===== config.mk =====
export PLATFORM = asap7
export DESIGN_NAME = ahb_lite_fifo_subordinate
export DESIGN_NICKNAME = d
export VERILOG_FILES = /design/src/rtl/ahb_lite_fifo_subordinate.sv
export SDC_FILE = /design/constraint.sdc
export NUM_CORES = 1
export LEC_CHECK = 0
export BUFFER_PORTS_ARGS = -buffer_cell BUFx2_ASAP7_75t_R
export CORE_ASPECT_RATIO = 1.2
export CORE_MARGIN = 2
export CORE_UTILIZATION = 57
export CORNER = TC
export DETAILED_ROUTE_END_ITERATION = 8
export PLACE_DENSITY = 0.8
export REMOVE_ABC_BUFFERS = 1
export SYNTH_ARGS = -nofsm -noshare
export SYNTH_HDL_FRONTEND = slang
export SYNTH_SLANG_ARGS = --single-unit

===== constraint.sdc =====
# times in ps, capacitances in fF
create_clock -name clk -period 520 [get_ports clk]
set_input_delay 130 -clock clk [delete_from_list [all_inputs] [get_ports clk]]
set_output_delay 130 -clock clk [all_outputs]
set_load 1 [all_outputs]

===== src/rtl/ahb_lite_fifo_subordinate.sv =====
// rtl/ahb_lite_fifo_subordinate.sv - AHB-Lite subordinate with TX/RX byte FIFOs behind one data window
// Wait states on FIFO full/empty, bounded by TIMEOUT, ending in a two-cycle ERROR response.
module ahb_lite_fifo_subordinate #(
  parameter int FIFO_DEPTH = 16,
  parameter int TIMEOUT    = 255,
  parameter int ADDR_W     = 8
) (
  input  logic              clk,
  input  logic              rst,
  input  logic              hsel,
  input  logic [ADDR_W-1:0] haddr,
  input  logic [1:0]        htrans,
  input  logic [2:0]        hsize,
  input  logic              hwrite,
  input  logic [31:0]       hwdata,
  output logic [31:0]       hrdata,
  output logic              hready,
  output logic              hresp,
  output logic [7:0]        tx_data,
  output logic              tx_valid,
  input  logic              tx_ready,
  input  logic [7:0]        rx_data,
  input  logic              rx_valid,
  output logic              rx_ready,
  input  logic [31:0]       status_in,
  output logic [31:0]       ctrl_out
);

  localparam int AW = $clog2(FIFO_DEPTH);
  localparam int SW = (TIMEOUT > 0) ? $clog2(TIMEOUT + 2) : 1;
  localparam logic [7:0] DEPTH8 = 8'(FIFO_DEPTH);

  typedef enum logic [2:0] {S_IDLE, S_DATA, S_WAIT, S_ERR1, S_ERR2} state_t;

  state_t        state_q, state_d;
  logic [3:0]    addr_q, addr_d;
  logic [2:0]    size_q, size_d;
  logic          write_q, write_d;
  logic          hready_q, hready_d;
  logic          hresp_q, hresp_d;
  logic [31:0]   ctrl_q, ctrl_d;
  logic [31:0]   ext_q, ext_d;
  logic          tmo_flag_q, tmo_flag_d;
  logic          err_flag_q, err_flag_d;
  logic [SW-1:0] stall_q, stall_d;
  logic [AW-1:0] tx_wr_q, tx_wr_d, tx_rd_q, tx_rd_d;
  logic [AW-1:0] rx_wr_q, rx_wr_d, rx_rd_q, rx_rd_d;
  logic [7:0]    tx_cnt_q, tx_cnt_d, rx_cnt_q, rx_cnt_d;
  logic [7:0]    tx_mem [FIFO_DEPTH];
  logic [7:0]    rx_mem [FIFO_DEPTH];

  logic        accept, in_phase, done, stall, tmo, is_win;
  logic        bus_push, bus_pop, ctrl_wr, flush, clr, tx_pop, rx_push;
  logic [2:0]  nb;
  logic [1:0]  base;
  logic [3:0]  lane_en;
  logic [7:0]  push_byte [4];
  logic [31:0] rdata;

  function automatic logic [2:0] size_bytes(input logic [2:0] sz);
    return 3'd1 << sz[1:0];
  endfunction

  function automatic logic addr_error(input logic [ADDR_W-1:0] a, input logic [2:0] sz,
                                      input logic wr);
    logic misaligned;
    misaligned = (sz == 3'd1 && a[0]) || (sz == 3'd2 && a[1:0] != 2'd0);
    return (a[ADDR_W-1:4] != '0) || (sz > 3'd2) || misaligned ||
           (wr && (a[3:2] == 2'd1 || a[3:2] == 2'd2));
  endfunction

  // Whether a data phase for this access can finish given the registered FIFO counts.
  function automatic logic can_complete(input logic [3:0] a, input logic [2:0] sz, input logic wr,
                                        input logic [7:0] txc, input logic [7:0] rxc);
    logic [7:0] n;
    n = {5'd0, size_bytes(sz)};
    if (a[3:2] != 2'd0) return 1'b1;
    if (wr) return (DEPTH8 - txc) >= n;
    return rxc >= n;
  endfunction

  always_comb begin
    accept   = hsel && hready_q && htrans[1];
    in_phase = (state_q == S_DATA) || (state_q == S_WAIT);
    done     = in_phase && hready_q;
    stall    = in_phase && !hready_q;
    tmo      = stall && (TIMEOUT != 0) && (int'(stall_q) + 1 >= TIMEOUT);
    is_win   = addr_q[3:2] == 2'd0;
    nb       = size_bytes(size_q);
    base     = addr_q[1:0];
    bus_push = done && write_q && is_win;
    bus_pop  = done && !write_q && is_win;
    ctrl_wr  = done && write_q && addr_q[3:2] == 2'd3;
    tx_pop   = (tx_cnt_q != 8'd0) && tx_ready;
    rx_push  = rx_valid && (rx_cnt_q != DEPTH8);

    for (int l = 0; l < 4; l++) begin
      lane_en[l]   = (3'(l) >= {1'b0, base}) && (3'(l) < {1'b0, base} + nb);
      push_byte[l] = hwdata[8*(base + 2'(l)) +: 8];
    end

    flush = ctrl_wr && lane_en[0] && hwdata[0];
    clr   = ctrl_wr && lane_en[0] && hwdata[1];

    ctrl_d = ctrl_q;
    for (int l = 0; l < 4; l++)
      if (ctrl_wr && lane_en[l]) ctrl_d[8*l +: 8] = hwdata[8*l +: 8];
    ctrl_d[1:0] = 2'b00;

    tx_cnt_d = tx_cnt_q + (bus_push ? {5'd0, nb} : 8'd0) - {7'd0, tx_pop};
    tx_wr_d  = tx_wr_q + (bus_push ? AW'(nb) : '0);
    tx_rd_d  = tx_rd_q + AW'(tx_pop);
    rx_cnt_d = rx_cnt_q + {7'd0, rx_push} - (bus_pop ? {5'd0, nb} : 8'd0);
    rx_wr_d  = rx_wr_q + AW'(rx_push);
    rx_rd_d  = rx_rd_q + (bus_pop ? AW'(nb) : '0);
    if (flush) begin
      tx_cnt_d = 8'd0; tx_wr_d = '0; tx_rd_d = '0;
      rx_cnt_d = 8'd0; rx_wr_d = '0; rx_rd_d = '0;
    end
  end

  always_comb begin
    state_d    = state_q;
    addr_d     = addr_q;
    size_d     = size_q;
    write_d    = write_q;
    stall_d    = stall_q;
    ext_d      = ext_q;
    tmo_flag_d = tmo_flag_q;
    err_flag_d = err_flag_q;
    if (accept) begin
      addr_d  = haddr[3:0];
      size_d  = hsize;
      write_d = hwrite;
      ext_d   = status_in;
      stall_d = '0;
      state_d = addr_error(haddr, hsize, hwrite) ? S_ERR1 : S_DATA;
    end else begin
      case (state_q)
        S_DATA, S_WAIT: begin
          if (done) state_d = S_IDLE;
          else if (tmo) begin
            state_d    = S_ERR1;
            tmo_flag_d = 1'b1;
          end else begin
            state_d = S_WAIT;
            stall_d = stall_q + SW'(1);
          end
        end
        S_ERR1:  state_d = S_ERR2;
        default: state_d = S_IDLE;
      endcase
    end
    if (state_q == S_ERR2) err_flag_d = 1'b1;
    if (clr) begin
      tmo_flag_d = 1'b0;
      err_flag_d = 1'b0;
    end
    // hready is precomputed from next-state counts so it is a clean flop output.
    hresp_d = (state_d == S_ERR1) || (state_d == S_ERR2);
    case (state_d)
      S_DATA, S_WAIT: hready_d = can_complete(addr_d, size_d, write_d, tx_cnt_d, rx_cnt_d);
      S_ERR1:         hready_d = 1'b0;
      default:        hready_d = 1'b1;
    endcase
  end

  always_comb begin
    rdata = '0;
    if (in_phase && hready_q && !write_q) begin
      case (addr_q[3:2])
        2'd0: begin
          for (int i = 0; i < 4; i++) begin
            logic [1:0] lane;
            lane = base + 2'(i);
            if (3'(i) < nb) rdata[8*lane +: 8] = rx_mem[rx_rd_q + AW'(i)];
          end
        end
        2'd1:    rdata = {12'd0, err_flag_q, tmo_flag_q, rx_cnt_q == DEPTH8, tx_cnt_q == 8'd0,
                          rx_cnt_q, tx_cnt_q};
        2'd2:    rdata = ext_q;
        default: rdata = ctrl_q;
      endcase
    end
  end

  always_ff @(posedge clk) begin
    if (rst) begin
      state_q    <= S_IDLE;
      addr_q     <= '0;
      size_q     <= '0;
      write_q    <= 1'b0;
      hready_q   <= 1'b1;
      hresp_q    <= 1'b0;
      ctrl_q     <= '0;
      ext_q      <= '0;
      tmo_flag_q <= 1'b0;
      err_flag_q <= 1'b0;
      stall_q    <= '0;
      tx_wr_q    <= '0;
      tx_rd_q    <= '0;
      tx_cnt_q   <= '0;
      rx_wr_q    <= '0;
      rx_rd_q    <= '0;
      rx_cnt_q   <= '0;
    end else begin
      state_q    <= state_d;
      addr_q     <= addr_d;
      size_q     <= size_d;
      write_q    <= write_d;
      hready_q   <= hready_d;
      hresp_q    <= hresp_d;
      ctrl_q     <= ctrl_d;
      ext_q      <= ext_d;
      tmo_flag_q <= tmo_flag_d;
      err_flag_q <= err_flag_d;
      stall_q    <= stall_d;
      tx_wr_q    <= tx_wr_d;
      tx_rd_q    <= tx_rd_d;
      tx_cnt_q   <= tx_cnt_d;
      rx_wr_q    <= rx_wr_d;
      rx_rd_q    <= rx_rd_d;
      rx_cnt_q   <= rx_cnt_d;
    end
  end

  always_ff @(posedge clk) begin
    for (int i = 0; i < 4; i++)
      if (bus_push && 3'(i) < nb) tx_mem[tx_wr_q + AW'(i)] <= push_byte[i];
    if (rx_push) rx_mem[rx_wr_q] <= rx_data;
  end

  assign hrdata   = rdata;
  assign hready   = hready_q;
  assign hresp    = hresp_q;
  assign tx_data  = tx_mem[tx_rd_q];
  assign tx_valid = tx_cnt_q != 8'd0;
  assign rx_ready = rx_cnt_q != DEPTH8;
  assign ctrl_out = ctrl_q;

endmodule


===== asap7_excerpts/config.mk =====
# Excerpt of asap7/config.mk
# A value set with ?= is a default, which the design's own settings replace.
export DONT_USE_CELLS          = *x1p*_ASAP7* *xp*_ASAP7*
export DONT_USE_CELLS          += SDF* ICG*
export MIN_ROUTING_LAYER       ?= M2
export MIN_CLK_ROUTING_LAYER   ?= M4
export MAX_ROUTING_LAYER       ?= M7

===== asap7_excerpts/tech.lef =====
# Excerpt of asap7/lef/asap7_tech_1x_201209.lef
LAYER M2
  TYPE ROUTING ;
  DIRECTION HORIZONTAL ;
  WIDTH 0.018 ;
  PITCH 0.045 0.036 ;
END M2
LAYER M3
  TYPE ROUTING ;
  DIRECTION VERTICAL ;
  PITCH 0.036 ;
  WIDTH 0.018 ;
END M3
LAYER M4
  TYPE ROUTING ;
  DIRECTION HORIZONTAL ;
  PITCH 0.048 ;
  WIDTH 0.024 ;
END M4
LAYER M5
  TYPE ROUTING ;
  DIRECTION VERTICAL ;
  PITCH 0.048 ;
  WIDTH 0.024 ;
END M5
LAYER M6
  TYPE ROUTING ;
  DIRECTION HORIZONTAL ;
  PITCH 0.064 ;
  WIDTH 0.032 ;
END M6
LAYER M7
  TYPE ROUTING ;
  DIRECTION VERTICAL ;
  PITCH 0.064 ;
  WIDTH 0.032 ;
  TYPE ROUTING ;
  DIRECTION VERTICAL ;
END M7
# Excerpt of asap7/lef/asap7sc7p5t_28_R_1x_220121a.lef
SITE asap7sc7p5t
  CLASS CORE ;
  SIZE 0.054 BY 0.270 ;
END asap7sc7p5t

===== asap7_excerpts/setRC.tcl =====
# Excerpt of asap7/setRC.tcl
# Resistance in kohm and capacitance in fF, per um of wire. Final timing uses extracted values instead.
set_layer_rc -layer M2 -resistance 4.62311E-02 -capacitance 1.84542E-01
set_layer_rc -layer M3 -resistance 3.63251E-02 -capacitance 1.53955E-01
set_layer_rc -layer M4 -resistance 2.03083E-02 -capacitance 1.89434E-01
set_layer_rc -layer M5 -resistance 1.93005E-02 -capacitance 1.71593E-01
set_layer_rc -layer M6 -resistance 1.18619E-02 -capacitance 1.76146E-01
set_layer_rc -layer M7 -resistance 1.25311E-02 -capacitance 1.47030E-01
set_wire_rc -signal -resistance 3.23151E-02 -capacitance 1.73323E-01
set_wire_rc -clock -resistance 5.13971E-02 -capacitance 1.44549E-01

===== asap7_excerpts/cells.lib =====
/* Excerpt of the cell library that the flow read, with its values unchanged. It holds, for a
   selection of cell families, the type with the most instances after synthesis of the first run.
   Some cells of the worst setup path after layout of the first run are included. Some of that
   path's arcs have their delay table, with only the index points near the path's slews and loads.
   Of an arc's conditions, only those that set its delay on the path are kept. Units and nominal
   conditions, the same in each file, are given once. Other cells, attributes and tables are
   omitted. */
/* asap7/lib/NLDM/asap7sc7p5t_AO_RVT_TT_nldm_211120.lib.gz */
library (asap7sc7p5t_AO_RVT_TT_nldm_211120) {
  delay_model : table_lookup;
  capacitive_load_unit (1,ff);
  leakage_power_unit : "1pW";
  time_unit : "1ps";
  voltage_unit : "1V";
  nom_temperature : 25;
  nom_voltage : 0.7;
  operating_conditions (PVT_0P7V_25C) {
    process : 1;
    temperature : 25;
    voltage : 0.7;
  }
  lu_table_template (delay_template_7x7_x1) {
    variable_1 : input_net_transition;
    variable_2 : total_output_net_capacitance;
  }
  cell (AOI211x1_ASAP7_75t_R) {
    area : 0.17496;
    pin (Y) {
      direction : output;
      function : "(!A1 * !B * !C) + (!A2 * !B * !C)";
      max_capacitance : 46.08;
      timing () {
        related_pin : "C";
        timing_sense : negative_unate;
        timing_type : combinational;
        when : "(!A1 * A2 * !B)";
        cell_rise (delay_template_7x7_x1) {
          index_1 ("10, 20");
          index_2 ("2.88, 5.76, 11.52");
          values ( \
            "26.2581, 42.9843, 76.292", \
            "29.0592, 45.8509, 79.2065" \
          );
        }
      }
    }
    pin (A1) {
      direction : input;
      capacitance : 0.821352;
      rise_capacitance : 0.813361;
      fall_capacitance : 0.821352;
    }
    pin (A2) {
      direction : input;
      capacitance : 0.905058;
      rise_capacitance : 0.889274;
      fall_capacitance : 0.905058;
    }
    pin (B) {
      direction : input;
      capacitance : 0.880672;
      rise_capacitance : 0.866963;
      fall_capacitance : 0.880672;
    }
    pin (C) {
      direction : input;
      capacitance : 0.96419;
      rise_capacitance : 0.96419;
      fall_capacitance : 0.96351;
    }
  }
}
/* asap7/lib/NLDM/asap7sc7p5t_INVBUF_RVT_TT_nldm_220122.lib.gz */
library (asap7sc7p5t_INVBUF_RVT_TT_nldm_211120) {
  lu_table_template (delay_template_7x7_x1) {
    variable_1 : input_net_transition;
    variable_2 : total_output_net_capacitance;
  }
  cell (BUFx3_ASAP7_75t_R) {
    area : 0.08748;
    pin (Y) {
      direction : output;
      function : "A";
      max_capacitance : 92.16;
      timing () {
        related_pin : "A";
        timing_sense : positive_unate;
        timing_type : combinational;
        cell_fall (delay_template_7x7_x1) {
          index_1 ("5, 10, 20, 40");
          index_2 ("1.44, 2.88");
          values ( \
            "16.6395, 18.8667", \
            "18.3329, 20.5664", \
            "22.0225, 24.2364", \
            "28.2286, 30.5576" \
          );
        }
      }
    }
    pin (A) {
      direction : input;
      capacitance : 0.62959;
      rise_capacitance : 0.62959;
      fall_capacitance : 0.629566;
    }
  }
}
/* asap7/lib/NLDM/asap7sc7p5t_OA_RVT_TT_nldm_211120.lib.gz */
library (asap7sc7p5t_OA_RVT_TT_nldm_211120) {
  lu_table_template (delay_template_7x7_x1) {
    variable_1 : input_net_transition;
    variable_2 : total_output_net_capacitance;
  }
  cell (OA211x2_ASAP7_75t_R) {
    area : 0.11664;
    leakage_power () {
      value : 158.446;
    }
    pin (Y) {
      direction : output;
      function : "(A1 * B * C) + (A2 * B * C)";
      max_capacitance : 92.16;
      timing () {
        related_pin : "B";
        timing_sense : positive_unate;
        timing_type : combinational;
        when : "(A1 * A2 * C)";
        cell_fall (delay_template_7x7_x1) {
          index_1 ("20, 40, 80");
          index_2 ("1.44, 2.88, 5.76");
          values ( \
            "40.1358, 44.159, 50.5925", \
            "47.7278, 51.6978, 58.1822", \
            "61.6576, 65.7377, 72.195" \
          );
        }
      }
    }
    pin (A1) {
      direction : input;
      capacitance : 0.488092;
      rise_capacitance : 0.483123;
      fall_capacitance : 0.488092;
    }
    pin (A2) {
      direction : input;
      capacitance : 0.516908;
      rise_capacitance : 0.516651;
      fall_capacitance : 0.516908;
    }
    pin (B) {
      direction : input;
      capacitance : 0.393812;
      rise_capacitance : 0.393812;
      fall_capacitance : 0.387549;
    }
    pin (C) {
      direction : input;
      capacitance : 0.404454;
      rise_capacitance : 0.404454;
      fall_capacitance : 0.395856;
    }
  }
}
/* asap7/lib/NLDM/asap7sc7p5t_SEQ_RVT_TT_nldm_220123.lib */
library (asap7sc7p5t_SEQ_RVT_TT_nldm_220123) {
  lu_table_template (delay_template_7x7) {
    variable_1 : input_net_transition;
    variable_2 : total_output_net_capacitance;
  }
  cell (DFFHQNx1_ASAP7_75t_R) {
    area : 0.2916;
    leakage_power () {
      value : 229.737;
    }
    pin (QN) {
      direction : output;
      function : "IQN";
      max_capacitance : 46.08;
    }
    pin (CLK) {
      direction : input;
      capacitance : 0.474736;
      rise_capacitance : 0.474467;
      fall_capacitance : 0.474736;
    }
    pin (D) {
      direction : input;
      capacitance : 0.558822;
      rise_capacitance : 0.558822;
      fall_capacitance : 0.555706;
    }
    ff (IQN,IQNN) {
      clocked_on : "CLK";
      next_state : "!D";
    }
  }
  cell (DFFHQNx3_ASAP7_75t_R) {
    area : 0.32076;
    pin (QN) {
      direction : output;
      function : "IQN";
      max_capacitance : 92.16;
      timing () {
        related_pin : "CLK";
        timing_sense : non_unate;
        timing_type : rising_edge;
        cell_fall (delay_template_7x7) {
          index_1 ("10, 20, 40");
          index_2 ("2.88, 5.76, 11.52");
          values ( \
            "72.3184, 80.1993, 92.085", \
            "75.6469, 83.527, 95.4134", \
            "81.3386, 89.2178, 101.099" \
          );
        }
      }
    }
    pin (CLK) {
      direction : input;
      capacitance : 0.475262;
      rise_capacitance : 0.475262;
      fall_capacitance : 0.474992;
    }
    pin (D) {
      direction : input;
      capacitance : 0.55868;
      rise_capacitance : 0.55868;
      fall_capacitance : 0.555974;
    }
    ff (IQN,IQNN) {
      clocked_on : "CLK";
      next_state : "!D";
    }
  }
}
/* asap7/lib/NLDM/asap7sc7p5t_SIMPLE_RVT_TT_nldm_211120.lib.gz */
library (asap7sc7p5t_SIMPLE_RVT_TT_nldm_211120) {
  lu_table_template (delay_template_7x7_x1) {
    variable_1 : input_net_transition;
    variable_2 : total_output_net_capacitance;
  }
  cell (NAND2x1_ASAP7_75t_R) {
    area : 0.08748;
    leakage_power () {
      value : 91.2355;
    }
    pin (Y) {
      direction : output;
      function : "(!A) + (!B)";
      max_capacitance : 46.08;
    }
    pin (A) {
      direction : input;
      capacitance : 0.990183;
      rise_capacitance : 0.990183;
      fall_capacitance : 0.953971;
    }
    pin (B) {
      direction : input;
      capacitance : 0.990331;
      rise_capacitance : 0.988843;
      fall_capacitance : 0.990331;
    }
  }
  cell (NOR2x1_ASAP7_75t_R) {
    area : 0.08748;
    pin (Y) {
      direction : output;
      function : "(!A * !B)";
      max_capacitance : 46.08;
      timing () {
        related_pin : "B";
        timing_sense : negative_unate;
        timing_type : combinational;
        cell_fall (delay_template_7x7_x1) {
          index_1 ("5, 10, 20, 40");
          index_2 ("0.72, 1.44");
          values ( \
            "7.43746, 9.9339", \
            "9.06089, 11.5417", \
            "11.6821, 14.8341", \
            "15.2783, 19.5744" \
          );
        }
      }
    }
    pin (A) {
      direction : input;
      capacitance : 1.00136;
      rise_capacitance : 0.963743;
      fall_capacitance : 1.00136;
    }
    pin (B) {
      direction : input;
      capacitance : 1.01718;
      rise_capacitance : 1.01718;
      fall_capacitance : 1.01471;
    }
  }
  cell (OR3x1_ASAP7_75t_R) {
    area : 0.08748;
    pin (Y) {
      direction : output;
      function : "(A) + (B) + (C)";
      max_capacitance : 46.08;
      timing () {
        related_pin : "B";
        timing_sense : positive_unate;
        timing_type : combinational;
        cell_fall (delay_template_7x7_x1) {
          index_1 ("5, 10, 20, 40");
          index_2 ("0.72, 1.44, 2.88");
          values ( \
            "27.4302, 31.0292, 36.947", \
            "28.5706, 32.1562, 38.094", \
            "30.9661, 34.5532, 40.4876", \
            "35.4464, 39.0772, 45.0603" \
          );
        }
      }
    }
    pin (A) {
      direction : input;
      capacitance : 0.591509;
      rise_capacitance : 0.591509;
      fall_capacitance : 0.589412;
    }
    pin (B) {
      direction : input;
      capacitance : 0.553062;
      rise_capacitance : 0.541743;
      fall_capacitance : 0.553062;
    }
    pin (C) {
      direction : input;
      capacitance : 0.553348;
      rise_capacitance : 0.540973;
      fall_capacitance : 0.553348;
    }
  }
}

# After elaboration in Yosys (flattened, before gate mapping)
# Memory sizes are Yosys's and may differ from the RTL's. A register that Yosys moved wholly into a read port is not among the register bits.
# Index checks and enable logic that the tools add are counted.
# op_classes
add_sub_neg,28
eq_ne,17
reduce_logical,50
order_cmp,15
shifts,14
mux,51
bitwise,4
# op_table
cell,count
$mux 32,11
$neg 5->34,4
$shift 8x34->32 const A,4
$shiftx 8x34->32,4
$bwmux 32,3
$pmux 32 s3,1
$shiftx 32x7->8,3
$and 32x32->32,1
$shiftx 32x6->8,1
$logic_and 1x1->1,28
$mux 1,21
$add 4x2->4 const B,4
$ge 8x3->1,2
$mux 8,2
$eq 3x2->1 const B,5
$mux 3,5
$lt 1x3->1 const A,4
$lt 2x3->1 const A,4
$mux 4,3
$add 9x1->10 const B,1
$ge 10x8->1 const B,1
$reduce_or 2->1,5
$add 9x1->9 const B,1
$eq 3x1->1 const B,3
other kinds (35),58
# totals
elab_cells,203
in_bits,91
ramBits,256
memories,2
out_inout_bits,76
ff_bits,119
# memory_table
memory,words,word_bits,rd,rd_ports_with_merged_regs,wr,line,text
rx_mem,16,8,4,1,1,50,logic [7:0] rx_mem [FIFO_DEPTH];
tx_mem,16,8,1,1,4,49,logic [7:0] tx_mem [FIFO_DEPTH];

# Longest topological paths before layout
# Gate-level depths: netlist of the first run.
# logic_depth
depth_word,18
ltp_mapped,18
depth_no_buf,16

# Worst setup path before layout of the first run
# OpenSTA, ideal clock, no wires.
# synth_timing
path_kind,register -> output
startpoint,register rx_rd_q[0]
endpoint,output hrdata[30]
path_buffers,4
setup_slack_ps,-14.5
path_stages_with_launch,13
t_arrival_ps,404.5
t_required_ps,390.0
cell_sequence,DFFHQNx1 BUFx2 BUFx3 BUFx3 BUFx2 NAND2x1 OA211x2 OR3x1 OA211x2 AO21x1 AO222x2 OA211x2 OA21x2
# synth_via
elab_chain_len,15
elab_cells_between_ends,19
cone_classes,add/sub: 3; shift: 3; mux: 12; memory: 1
# synth_lines
item,line,text
from (decl),47,"logic [AW-1:0] rx_wr_q, rx_wr_d, rx_rd_q, rx_rd_d;"
from (signal assigned),222,rx_rd_q <= rx_rd_d;
$add 4x1->4,176,if (3'(i) < nb) rdata[8*lane +: 8] = rx_mem[rx_rd_q + AW'(i)];
$mem_v2 16x8 *,--,
$shiftx 8x34->32,176,
$bwmux 32,176,
$mux 32,176,
$mux 32,171,case (addr_q[3:2])
$mux 32,170,if (in_phase && hready_q && !write_q) begin
$bwmux 32,176,
$mux 32,176,
$mux 32,171,
$mux 32,170,
$bwmux 32,176,
$mux 32 *,176,
$pmux 32 s3 *,171,
$mux 32 *,170,
to (decl),16,"output logic [31:0] hrdata,"
# Mark *: on every way between the ends. The rest lies on a longest branch, timed or not. The select of a mux whose other input is x is not followed.

# Worst setup path after layout of the first run
# layout_timing
startpoint,register rx_rd_q[0]
endpoint,output hrdata[7]
# The elaborated chain is that of the path after synthesis.

# Cells and area after synthesis of the first run, for the excerpt's cell types
# synth_cells_by_type
lib_cell,count,total_area_um2
OA211x2,488,56.920
NAND2x1,485,42.428
DFFHQNx1,373,108.767
NOR2x1,143,12.510
OR3x1,120,10.498
AOI211x1,12,2.100
BUFx3,6,0.525
other types (38),2001,182.935
all cells,3628,416.682

# Worst setup path after layout of the first run, arc by arc
# With extracted wires. A load is pins plus wire; the timer also models wire resistance, so a delay can differ from the table's value at that load.
# layout_path_start
path_kind,register -> output
launch_clock_arrival_ps,96.9
# layout_arcs
lib_cell,pins,edge_in_out,wire_delay_in_ps,input_slew_ps,load_fF,arc_delay_ps,out_arrival_ps
DFFHQNx3,CLK to QN,rise to fall,0.0,17.8,7.53,85.9,182.8
BUFx12f,A to Y,fall to fall,0.5,45.9,8.95,29.3,212.7
OR3x2,B to Y,fall to fall,2.6,15.1,4.78,45.0,260.2
XNOR2x2,A to Y,fall to fall,0.3,27.5,8.79,46.8,307.3
OA211x2,B to Y,fall to fall,1.3,39.0,0.95,46.0,354.6
OR3x1,B to Y,fall to fall,0.1,13.6,0.66,29.1,383.8
OA21x2,B to Y,fall to fall,0.0,11.8,3.56,23.1,406.9
AO32x1,A2 to Y,fall to fall,1.1,19.7,1.20,34.0,442.0
AOI211x1,C to Y,fall to rise,0.1,15.8,3.45,30.8,472.9
OA222x2,C2 to Y,rise to rise,1.3,55.3,1.44,43.6,517.8
NOR2x1,B to Y,rise to fall,0.2,16.2,0.71,10.6,528.6
BUFx3,A to Y,fall to fall,0.0,10.8,1.62,18.8,547.5
# layout_path_end
t_arrival_ps,547.7
t_required_ps,390.0
setup_slack_ps,-157.7

==> results of run 1 <==
placed cells by master (no fill, tap or decap), drive strengths merged, types with 2 or more instances in the layout:
master and count:
DFFHQN 373, OA22 9, OAI21 20, XOR2 8
AOI211 12, NOR2 144, INV 251, OA21 297
AOI21 54, AO32 19, OR3 120, OR2 142
OA211 488, AO221 144, AND2 179, FA 7
OAI22 4, AOI221 2, OA222 4, XNOR2 29
AND4 7, NAND2 486, TIELO 2, OR5 7
OA31 2, AO21 365, AND3 85, AO22 5
AOI22 4, BUF 436, NAND3 3, AO222 15
OR4 19
worst max-delay path, stage by stage, from the launching register on:
cell      delay (ps)
DFFHQNx3          86
BUFx12f           29
OR3x2             45
XNOR2x2           47
OA211x2           46
OR3x1             29
OA21x2            23
AO32x1            34
AOI211x1          31
OA222x2           44
NOR2x1            11
BUFx3             19
cell families (layout without fill, tap and decap cells):
logic type / Yosys count / after routing / synth area share [%]
and+or+nand+nor: 1194 / 1194 / 25.3
other: 1 / 2 / 0.0105
xor gates and xnor gates: 32 / 37 / 1.24
adders and majority gates: 7 / 7 / 0.343
buffers and inverters: 575 / 687 / 8.40
AOI/OAI and AO/OA: 1446 / 1446 / 38.6
DFF: 373 / 373 / 26.1
how the worst max path moves through the flow:
| stage | from | to | slack [ps] | cells after the start |
|---|---|---|---|---|
| floorplan | rx_rd_q[0] | hrdata[11] | -1137 | 10 |
| global placement | rx_rd_q[0] | hrdata[3] | -55 | 11 |
| detailed placement | rx_rd_q[0] | hrdata[3] | -54 | 11 |
| CTS | rx_rd_q[0] | hrdata[30] | -151 | 11 |
| global route | rx_rd_q[1] | hrdata[30] | -162 | 11 |
| finish | rx_rd_q[0] | hrdata[7] | -158 | 11 |
metal layers:
metal  vias up  track usage (%)
M2       19200             29.2
M4         561             4.47
M6           8                0
M1       13200                -
M7           -            0.279
M3        3411             32.7
M5          21             5.24
power breakdown:
group	switching, mW	leakage, nW	internal, mW
registers	0.0807	82.2	1.00
clock network	0.329	14.9	0.371
logic	0.679	360	0.791
layout make-up:
class                   count  area [µm²]  area share (%)
multi-input cells        2684         274            61.3
clock buffers              32        8.94            2.00
flip-flops and latches    373         109            24.3
repair buffers            404        37.0            8.26
inverters                 243        10.9            2.43
clock inverters             8       0.787           0.176
tie cells                   2      0.0875          0.0196
well taps                 218        6.36            1.42
Yosys cell counts, types with 12 or more instances:
cell type / instances / area share [%]
AO21x1: 365 / 7.7
AO32x1: 19 / 0.53
NAND2x1: 485 / 10
NOR2x1: 143 / 3.0
OR3x1: 120 / 2.5
OAI21x1: 20 / 0.56
OA211x2: 488 / 14
OA21x2: 297 / 7.3
AND3x1: 85 / 1.8
BUFx2: 325 / 5.7
INVx1: 241 / 2.5
AOI211x1: 12 / 0.50
AOI21x1: 54 / 1.5
OR4x1: 17 / 0.42
OR2x2: 142 / 3.0
DFFHQNx1: 373 / 26
AO221x1: 144 / 5.0
XNOR2x2: 23 / 0.89
AND2x2: 179 / 3.8
AO222x2: 15 / 0.63
sequential cells by signal, summed over array words and instances (netlist names):
name / count
hready: 1
tx_rd_q: 4
ext_q: 32
rx_mem: 128
addr_q: 4
rx_wr_q: 4
tmo_flag_q: 1
stall_q: 9
rx_rd_q: 4
size_q: 2
write_q: 1
rx_cnt_q: 8
tx_mem: 128
err_flag_q: 1
hresp: 1
tx_wr_q: 4
tx_cnt_q: 8
ctrl_out: 30
state_q: 3
stage by stage:
stage / total power [mW] / setup TNS (ps) / instance area, µm² / hold WS [ps]
floorplan: 2.24 / -60861 / 392 / 50.9
global placement: 2.52 / -1254 / 431 / 52.8
detailed placement: 2.53 / -1278 / 431 / 53.3
CTS: 3.22 / -4546 / 446 / 53.2
global route: 3.31 / -4868 / 447 / 55.0
finish: 3.25 / -4629 / 447 / 53.1
what timing repair did:
item | in CTS | in global routing
gates cloned | 10 | 1
pin swaps | 48 | 12
gates resized for setup | 68 | 22
setup buffers | 12 | 4
endpoints found under the setup margin | 40 | 38
==> impl_results.md, run 1 <==
* Non-filler cells, final at between 3k and 4k
* H-tree depth at 1
* Drt initial violations at between 1k and 1.5k
* Post-DRT Antenna Nets at 0
* Crit path kind: register to output pin
* Clk pin slew, worst setup/hold paths at ~18 ps
* Pre-CTS setup slack at -54.5 ps
* Clk Latency, worst-skew pair at 98 ps
* Final core utilization at about three fifths
* Max-Cap Viols at 0
* Capturing element type of the critical path: output pin
* Largest net degree at the start of global routing at 72
* Power per cell area at between 7000 and 8000 nW/µm²
* GRT Total Usage at between 10% and 20%
* Gate count of the mapped netlist at roughly 3.6k
* Status: finished with violations
* Critical Path Source Type: register
* Crit Reg-Reg Endpoint: hready
* Gpl congestion at about 0.65
* # clock sinks at between 300 and 400
* Main flop type after synthesis: DFFHQNx1
* Seq/Total Area, Yosys at 26.1%
* Syn_area_per_cell at around 0.11 µm²
* Maximum clock rate at between 1000 and 1500 MHz
* Total core area at 725 µm²
* Worst r2r path cells at 15
* Hold Startpoint: tx_mem[11][2]
* Leakage power at between 400 and 500 nW
* Worst slew pin tran at between 200 and 250 ps
* Vias in the first global route at slightly above 30k
* Worst Hold Depth at 1
* Yosys warns at 1
* Ys async rst share at 0%
* Fillers at 3,991
* R2r setup slk at -4 ps
* Ports at between 150 and 200
* Hold WC Path Type: register to register
* Final period utilization at 130%
* Worst flop-to-flop path startpoint: state_q[0]
* Root buffer cell: BUFx8
* Total congestion overflow at 0
* Via/cell ratio at around 9.2
* Buffers on Ports at ~160
* Max FO, Critical Path at 8
* Total Wirelength at about 13,000 µm
* Yosys reg bits at 373
* Die height at between 30 and 40 µm
* WHS Endpoint: tx_mem[11][2]
* P&R area growth vs syn at 7.34%
* M3 WL post-DR at 6440 µm
* Nets at 3,828
* Inst Count DP at roughly 4k
* Starting Density at 57.5%
* Mapped cell area at between 400 and 500 µm²
* CP Data Arrival Time at between 500 and 600 ps
* Peak supply drop at 3.81 mV
* Count of pins over their slew limit at 0
* M2 WL at between 3000 and 4000 µm
* Min Tclk post-route at around 680 ps
* Failing checks: negative setup slack
* M4 Wirelength at ~1900 µm
* Clock skew at around 11 ps
* Routed WL per cell at ~3.2 µm
* # rows at ~110
* Longest Clk Path Bufs at 3
* Worst Path Required at between 300 and 400 ps
* Endpoints failing setup at 34
* Final WS setup at -158 ps
* Share of cells above drive strength 1 at a little over two fifths
* CTS Hold Bufs at 0
* ANT cells at 0
* Drt first pass iters at 6
* Slew HR at approximately 34%
* First-pass GRT wire length at about 18,000 µm
* Residual DRC count at 0
* CTS tree: done
* DPL Wire Length at roughly 9300 µm
* Total CTS buffers at 22
* Die area at approximately 960 µm²
* Count of different cell masters after synthesis at 45
* RSZ-0062 raised after global routing: yes
* Via count at between 30k and 40k
* Die Wd at about 29 µm
* Final Hold Viols at 0
* Top Metal Used: M7
No activity file was read; power rests on OpenSTA's default activity.
==> run 2: changes to the inputs <==
- ABC_AREA: not set -> 1
- CORE_UTILIZATION: 57 -> 56
- PLACE_DENSITY: 0.8 -> 0.79
==> run 2 against run 1 <==
  * Critical endpoint is now hrdata[17]
  * Worst setup slack improved by 27 ps
  * Highest routed layer unchanged
  * The run still ends with negative setup slack unresolved
  * Sequential share of layout area rose by 0.35 points
  * Count of clock-buffer cells in the layout increased by 2
==> impl_results.md, run 2 <==
* Mapped cell area at 406 µm² (-2.6%)
* Worst Path Required at 390 ps (about the same)
* # rows at 108 (-0.92%)
* Via/cell ratio at 8.90 (-3.0%)
* Power per cell area at 7170 nW/µm² (-1.4%)
* Largest regs: rx_mem: 128 flops, tx_mem: 128 flops, ext_q: 32 flops
* CTS tree: done
* # clock sinks at 373 (unchanged)
* Worst slew pin tran at 202 ps (-9.96 ps)
* P&R area growth vs syn at 8.53%
* Switching share of total power at 36.5% (+3.0 points)
* Total Wirelength at 12,700 µm (about the same)
* Pre-CTS setup slack at -22.3 ps (+32.2 ps)
* Die height at 33.5 µm (-0.36%)
* Total CTS buffers at 22 (unchanged)
* Total congestion overflow at 0 (unchanged)
* Post-DRT Antenna Nets at 0 (unchanged)
* Final WS setup at -131 ps (+26.8 ps)
* Clk pwr share at 21.6% (about the same)
* Internal at 2.01 mW (-7.2%)
* Share of cells above drive strength 1 at 30.3% (-14 points)
* Switching power of the nets at 1.15 mW (+5.9%)
* Final Hold Viols at 0 (unchanged)
* Die area at 957 µm² (-0.72%)
* Synth area leader: DFFHQNx1
* Vias in the first global route at 29.8k (-3.1%)
* Seq/Total Area, Yosys at 26.8% (+0.69 points)
* Main flop type after synthesis: DFFHQNx1
* M4 Wirelength at 1980 µm (+3.6%)
* Residual DRC count at 0 (unchanged)
* Longest Clk Path Bufs at 3 (unchanged)
* Ports at 167 (unchanged)
* Routed WL per cell at 3.18 µm (-0.60%)
* Hold WC Path Type: register to register
* Drt initial violations at 1,019 (-13%)
* Top Metal Used: M7
* Crit path max-delay cell type: DFFHQNx3
* CTS Hold Bufs at 0 (unchanged)
* Yosys reg bits at 373 (unchanged)
* M3 WL post-DR at 6380 µm (-1.0%)
* DPL Wire Length at 9250 µm (-0.58%)
* Seq pwr share at 33.7% (+0.4 points)
* Starting Density at 56.8% (-0.71 points)
* RSZ-0062 raised after global routing: yes
* Count of different cell masters after synthesis at 45 (unchanged)
* M2 WL at 3580 µm (+1.1%)
* CP startpoint: rx_rd_q[0]
* Worst r2r path cells at 19 (+4)
* Maximum clock rate at 1540 MHz (+4.1%)
* Clk pin slew, worst setup/hold paths at 18 ps (about the same)
* Via count at 35.5k (-2.5%)
* Commonest non-fill, non-tap cell in the layout: AO21x1
* CP cell instances: BUFx6f, INVx2, OA21x2, AO21x2, BUFx6f, AO21x1, AO21x1, AO32x1, OR3x1, AO21x2, AOI21x1, BUFx3
* Leakage power at 452 nW (-1.2%)
* Critical Path Source Type: register
* Ys async rst share at 0% (unchanged)
* Buffers on Ports at 163 (unchanged)
* Worst flop-to-flop path startpoint: state_q[1]
* Clk Latency, worst-skew pair at 100 ps (about the same)
* Min Tclk post-route at 651 ps (-26.8 ps)
* Commonest cells after routing, fill and taps aside: 759 x AO21x1, 371 x DFFHQNx1, 321 x INVx1, 304 x NOR2x1, 296 x OA21x2
* Capturing element type of the critical path: output pin
* Crit path kind: register to output pin
* Final period utilization at 125% (-5.2 points)
* First-pass GRT wire length at 17,700 µm (-1.1%)
* Synth cell count leaders: 771 x AO21x1, 373 x DFFHQNx1, 331 x INVx1, 306 x NOR2x1, 296 x OA21x2
* Yosys top cell area share at 26.8% (+0.69 points)
* Nets at 3,850 (+0.57%)
* Count of pins over their slew limit at 0 (unchanged)
* CP Data Arrival Time at 521 ps (-27 ps)
* CP endpoint: hrdata[17]
* Slew HR at 36.8% (+3.1 points)
* Die Wd at 28.6 µm (-0.36%)
* Top-count cell post-synth: AO21x1
* Crit Reg-Reg Endpoint: hready
* Largest net degree at the start of global routing at 66 (-8.3%)
* Ranking of synthesized cells by area: DFFHQNx1 27%, AO21x1 17%, OA21x2 7.4%
* Gate count of the mapped netlist at 3,602 (-0.72%)
* Endpoints failing setup at 32 (-5.9%)
* Max-Cap Viols at 0 (unchanged)
* Failing checks: negative setup slack
* ANT cells at 0 (unchanged)
* Worst path max stage delay at 79 ps (-7 ps)
* Clock skew at 12.7 ps (+1.78 ps)
* Yosys warns at 1 (unchanged)
* Syn_area_per_cell at 0.113 µm² (-1.9%)
* Gpl congestion at 0.676 (+3.5%)
* GRT Total Usage at 14.8% (+0.017 points)
* Comb power frac at 44.8% (-0.4 points)
* Total core area at 715 µm² (-1.4%)
* Drt first pass iters at 4 (-2)
* Root buffer cell: BUFx8
* Max FO, Critical Path at 9 (+1)
* Fin Hold WS at 51.9 ps (-1.21 ps)
* Peak supply drop at 3.31 mV (-13%)
* R2r setup slk at 18 ps (+22 ps)
* Status: finished with violations
* H-tree depth at 1 (unchanged)
-- run 2: metrics by stage --
step | setup TNS (ps) | cells | utilization [%] | power (mW) | area (µm²)
floorplan | -39576 | 3339 | - | 2.17 | 386
detailed placement | -414 | 3900 | 59.1 | 2.44 | 422
global placement | -386 | 3900 | 59.1 | 2.43 | 422
finish | -3867 | 3984 | 61.6 | 3.16 | 441
CTS | -3638 | 3952 | 60.8 | 3.10 | 435
global route | -4120 | 3984 | 61.6 | 3.23 | 441
-- run 2: final cells by class --
cell class / instances / area, µm²
timing repair buffer: 387 / 37.0
tap: 216 / 6.30
inverter: 358 / 16.5
tie: 2 / 0.0875
fill: 3804 / 274
multi-input combinational: 2606 / 262
clock inverter: 6 / 1.15
clock buffer: 34 / 8.59
sequential: 373 / 109
timing repair inverter: 2 / 0.117
-- run 2: how the worst min path moves through the flow --
stage	cells past startpoint	end	slack (ps)	startpoint
floorplan	1	tx_mem[11][0]	49	tx_mem[11][0]
global placement	1	tx_mem[2][0]	51	tx_mem[2][0]
detailed placement	1	tx_mem[11][0]	51	tx_mem[11][0]
CTS	2	ext_q[14]	49	status_in[14]
global route	2	ext_q[26]	49	status_in[26]
finish	1	tx_mem[7][0]	52	tx_mem[7][0]
-- run 2: power by group through the flow --
stage	clock network, mW	logic [mW]	registers, mW
floorplan	0	1.07	1.11
global placement	0	1.34	1.09
detailed placement	0	1.34	1.09
CTS	0.677	1.36	1.07
global route	0.702	1.46	1.07
finish	0.681	1.41	1.07
-- run 2: cells by family after synthesis --
| group | count (synthesis) | synth area share, % |
|---|---|---|
| compound gates | 1612 | 41.4 |
| simple gates | 964 | 21.7 |
| buf+inv | 622 | 8.86 |
| flops | 373 | 26.8 |
| xor+xnor | 23 | 0.912 |
| fa+ha+maj | 7 | 0.352 |
| other cells | 1 | 0.0108 |
-- run 2: routing by layer --
layer | GRT usage [%] | vias up
M3 | 32.5 | 3395
M7 | 0.134 | -
M2 | 29.9 | 18800
M5 | 4.95 | 11
M6 | 0 | 2
M4 | 4.28 | 506
M1 | - | 12700
-- run 2: timing repair --
action	in CTS	in global routing
setup endpoints to repair	35	41
gates cloned	6	10
pin swaps	13	49
setup buffers	6	24
gates resized for setup	43	86
hold endpoints to repair	0	0
-- run 2: worst max-delay path: cells and delay by family (launching register included) --
family	cells	cell delay, ps
DFF	1	79
buffers and inverters	4	94
AOI/OAI and AO/OA	7	202
and+or+nand+nor	1	34
==> run 3: changes to the inputs <==
- ABC_CLOCK_PERIOD_IN_PS: not set -> 520
- MAX_ROUTING_LAYER: not set -> M5
- SKIP_CTS_REPAIR_TIMING: not set -> 1
==> run 3 against run 2 <==
  * The run still ends with negative setup slack unresolved
  * Register-to-register slack hardly changed
  * First-iteration DRC count is 1.7% higher
  * Routed wire length is 1.1% lower
  * Worst setup slack worse by 1.3 ps
  * Critical path type unchanged
  * Critical endpoint is now hrdata[6]
  * Highest routed layer is now M5
==> impl_results.md, run 3 (synthesized netlist as in run 2, its figures left out) <==
* Finished Cell Area at 438 µm² (-0.65%)
* Status: finished with violations
* Min Tclk post-route at 652 ps (+1.32 ps)
* Post-DRT Antenna Nets at 0 (unchanged)
* Maximum clock rate at 1530 MHz (-0.20%)
* CP Data Arrival Time at 522 ps (about the same)
* Root buffer cell: BUFx8
* Vias in the first global route at 29.6k (-0.67%)
* Crit path max-delay cell type: DFFHQNx3
* Routed WL per cell at 3.15 µm (-0.90%)
* Largest regs: rx_mem: 128 flops, tx_mem: 128 flops, ext_q: 32 flops
* Drt initial violations at 1,036 (+1.7%)
* M4 Wirelength at 1890 µm (-4.6%)
* Peak supply drop at 3.69 mV (+11%)
* Die area at 957 µm² (unchanged)
* Final period utilization at 125% (+0.25 points)
* Worst slew pin tran at 201 ps (-1.59 ps)
* Commonest cells after routing, fill and taps aside: 762 x AO21x1, 371 x DFFHQNx1, 326 x INVx1, 305 x NOR2x1, 296 x OA21x2
* Residual DRC count at 0 (unchanged)
* Total CTS buffers at 21 (-4.5%)
* H-tree depth at 1 (unchanged)
* Internal at 1.99 mW (-0.99%)
* Leakage power at 446 nW (-1.4%)
* Overall Power at 3.12 mW (-1.2%)
* Ports at 167 (unchanged)
* Clock skew at 10.5 ps (-2.21 ps)
* ANT cells at 0 (unchanged)
* Hold WC Path Type: register to register
* M2 WL at 3650 µm (+1.9%)
* Capturing element type of the critical path: output pin
* Buffers on Ports at 163 (unchanged)
* Total Wirelength at 12,500 µm (-1.1%)
* Power per cell area at 7140 nW/µm² (-0.52%)
* Clk pin slew, worst setup/hold paths at 21 ps (+2 ps)
* Drt first pass iters at 4 (unchanged)
* Share of cells above drive strength 1 at 29.9% (-0.47 points)
* Endpoints failing setup at 32 (unchanged)
* Nets at 3,844 (-0.16%)
* # clock sinks at 373 (unchanged)
* Gpl congestion at 0.774 (+14%)
* Via/cell ratio at 8.79 (-1.2%)
* P&R area growth vs syn at 7.83%
* Failing checks: negative setup slack
* RSZ-0062 raised after global routing: yes
* Via count at 34.9k (-1.4%)
* Largest net degree at the start of global routing at 66 (unchanged)
* CP top delay family: buffers and inverters
* First-pass GRT wire length at 17,500 µm (-1.0%)
* Die Wd at 28.6 µm (unchanged)
* Total core area at 715 µm² (unchanged)
* Clk pwr share at 21.0% (-0.6 points)
* Seq pwr share at 34.0% (+0.3 points)
* DPL Wire Length at 9230 µm (-0.21%)
* WP depth at 13 (+1)
* Slew HR at 37.3% (+0.50 points)
* Switching power of the nets at 1.14 mW (-1.5%)
* Critical Path Source Type: register
* Fin Hold WS at 51.9 ps (+0.000600 ps)
* Worst Hold Depth at 1 (unchanged)
* Final WS setup at -132 ps (-1.32 ps)
* Final setup TNS at -3885 ps (-18.3 ps)
* Crit path kind: register to output pin
* Post-DP Area at 423 µm² (about the same)
* Starting Density at 56.8% (unchanged)
* Clk Latency, worst-skew pair at 98 ps (-2 ps)
* Max FO, Critical Path at 19 (+10)
* Inst Count DP at 3,905 (+0.13%)
* Final Hold Viols at 0 (unchanged)
* Switching share of total power at 36.4% (-0.11 points)
* CTS tree: done
* # rows at 108 (unchanged)
* Worst r2r path cells at 19 (unchanged)
* Final core utilization at 61.2% (-0.40 points)
* Worst path max stage delay at 82 ps (+3 ps)
* Longest Clk Path Bufs at 3 (unchanged)
* Die height at 33.5 µm (unchanged)
* Pre-CTS setup slack at -22.6 ps (-0.332 ps)
* Total congestion overflow at 0 (unchanged)
* Count of pins over their slew limit at 0 (unchanged)
* Commonest non-fill, non-tap cell in the layout: AO21x1
* Comb power frac at 44.9% (about the same)
* Max-Cap Viols at 0 (unchanged)
* GRT Total Usage at 19.1% (+4.2 points)
* M3 WL post-DR at 6240 µm (-2.1%)
* CP cell instances: BUFx6f, BUFx6f, XOR2x2, INVx4, BUFx4f, OA21x2, OAI21x1, AND3x1, NOR2x1, OA21x2, AO221x1, AOI21x1, BUFx2
* Worst Path Required at 390 ps (about the same)
* Non-filler cells, final at 3,976 (-0.20%)
* Buffers & Inverters on Critical Path at 5 (+1)
[run 3: cell count changes in the layout (fill, tap and decap cells not counted), sizes merged]
cell	before	now
BUF	421	416
CKINVDC	2	1
INV	364	362
[run 3: path summary, 6_finish.rpt]
check | start | endpoint | slack, ps
min | tx_mem[3][1] | tx_mem[3][1] | 52
max | rx_rd_q[0] | hrdata[6] | -132
min reg2reg | tx_mem[3][1] | tx_mem[3][1] | 52
max reg2reg | state_q[1] | hready | 19
[run 3: power groups by stage]
| stage | combinational, mW | sequential (mW) | clock [mW] |
|---|---|---|---|
| finish | 1.40 | 1.06 | 0.656 |
| global route | 1.44 | 1.07 | 0.675 |
| CTS | 1.35 | 1.07 | 0.650 |
| detailed placement | 1.35 | 1.09 | 0 |
| global placement | 1.34 | 1.09 | 0 |
| floorplan | 1.07 | 1.11 | 0 |
[run 3: area by class of cell]
class                      instances  area (µm²)
timing repair inverter             1      0.0583
tie                                2      0.0875
inverter                         358        16.3
tap                              216        6.30
sequential                       373         109
clock buffer                      33        8.33
multi-input combinational       2606         261
fill                            3963         277
clock inverter                     4       0.642
timing repair buffer             383        35.7
[run 3: metal layers]
metal	track usage, %	share of wire [%]	up-vias
M4	4.19	15	442
M6	-	0	0
M7	-	0	-
M3	31.4	50	3115
M2	30.2	29	18700
M5	5.29	5.9	0
M1	-	-	12700
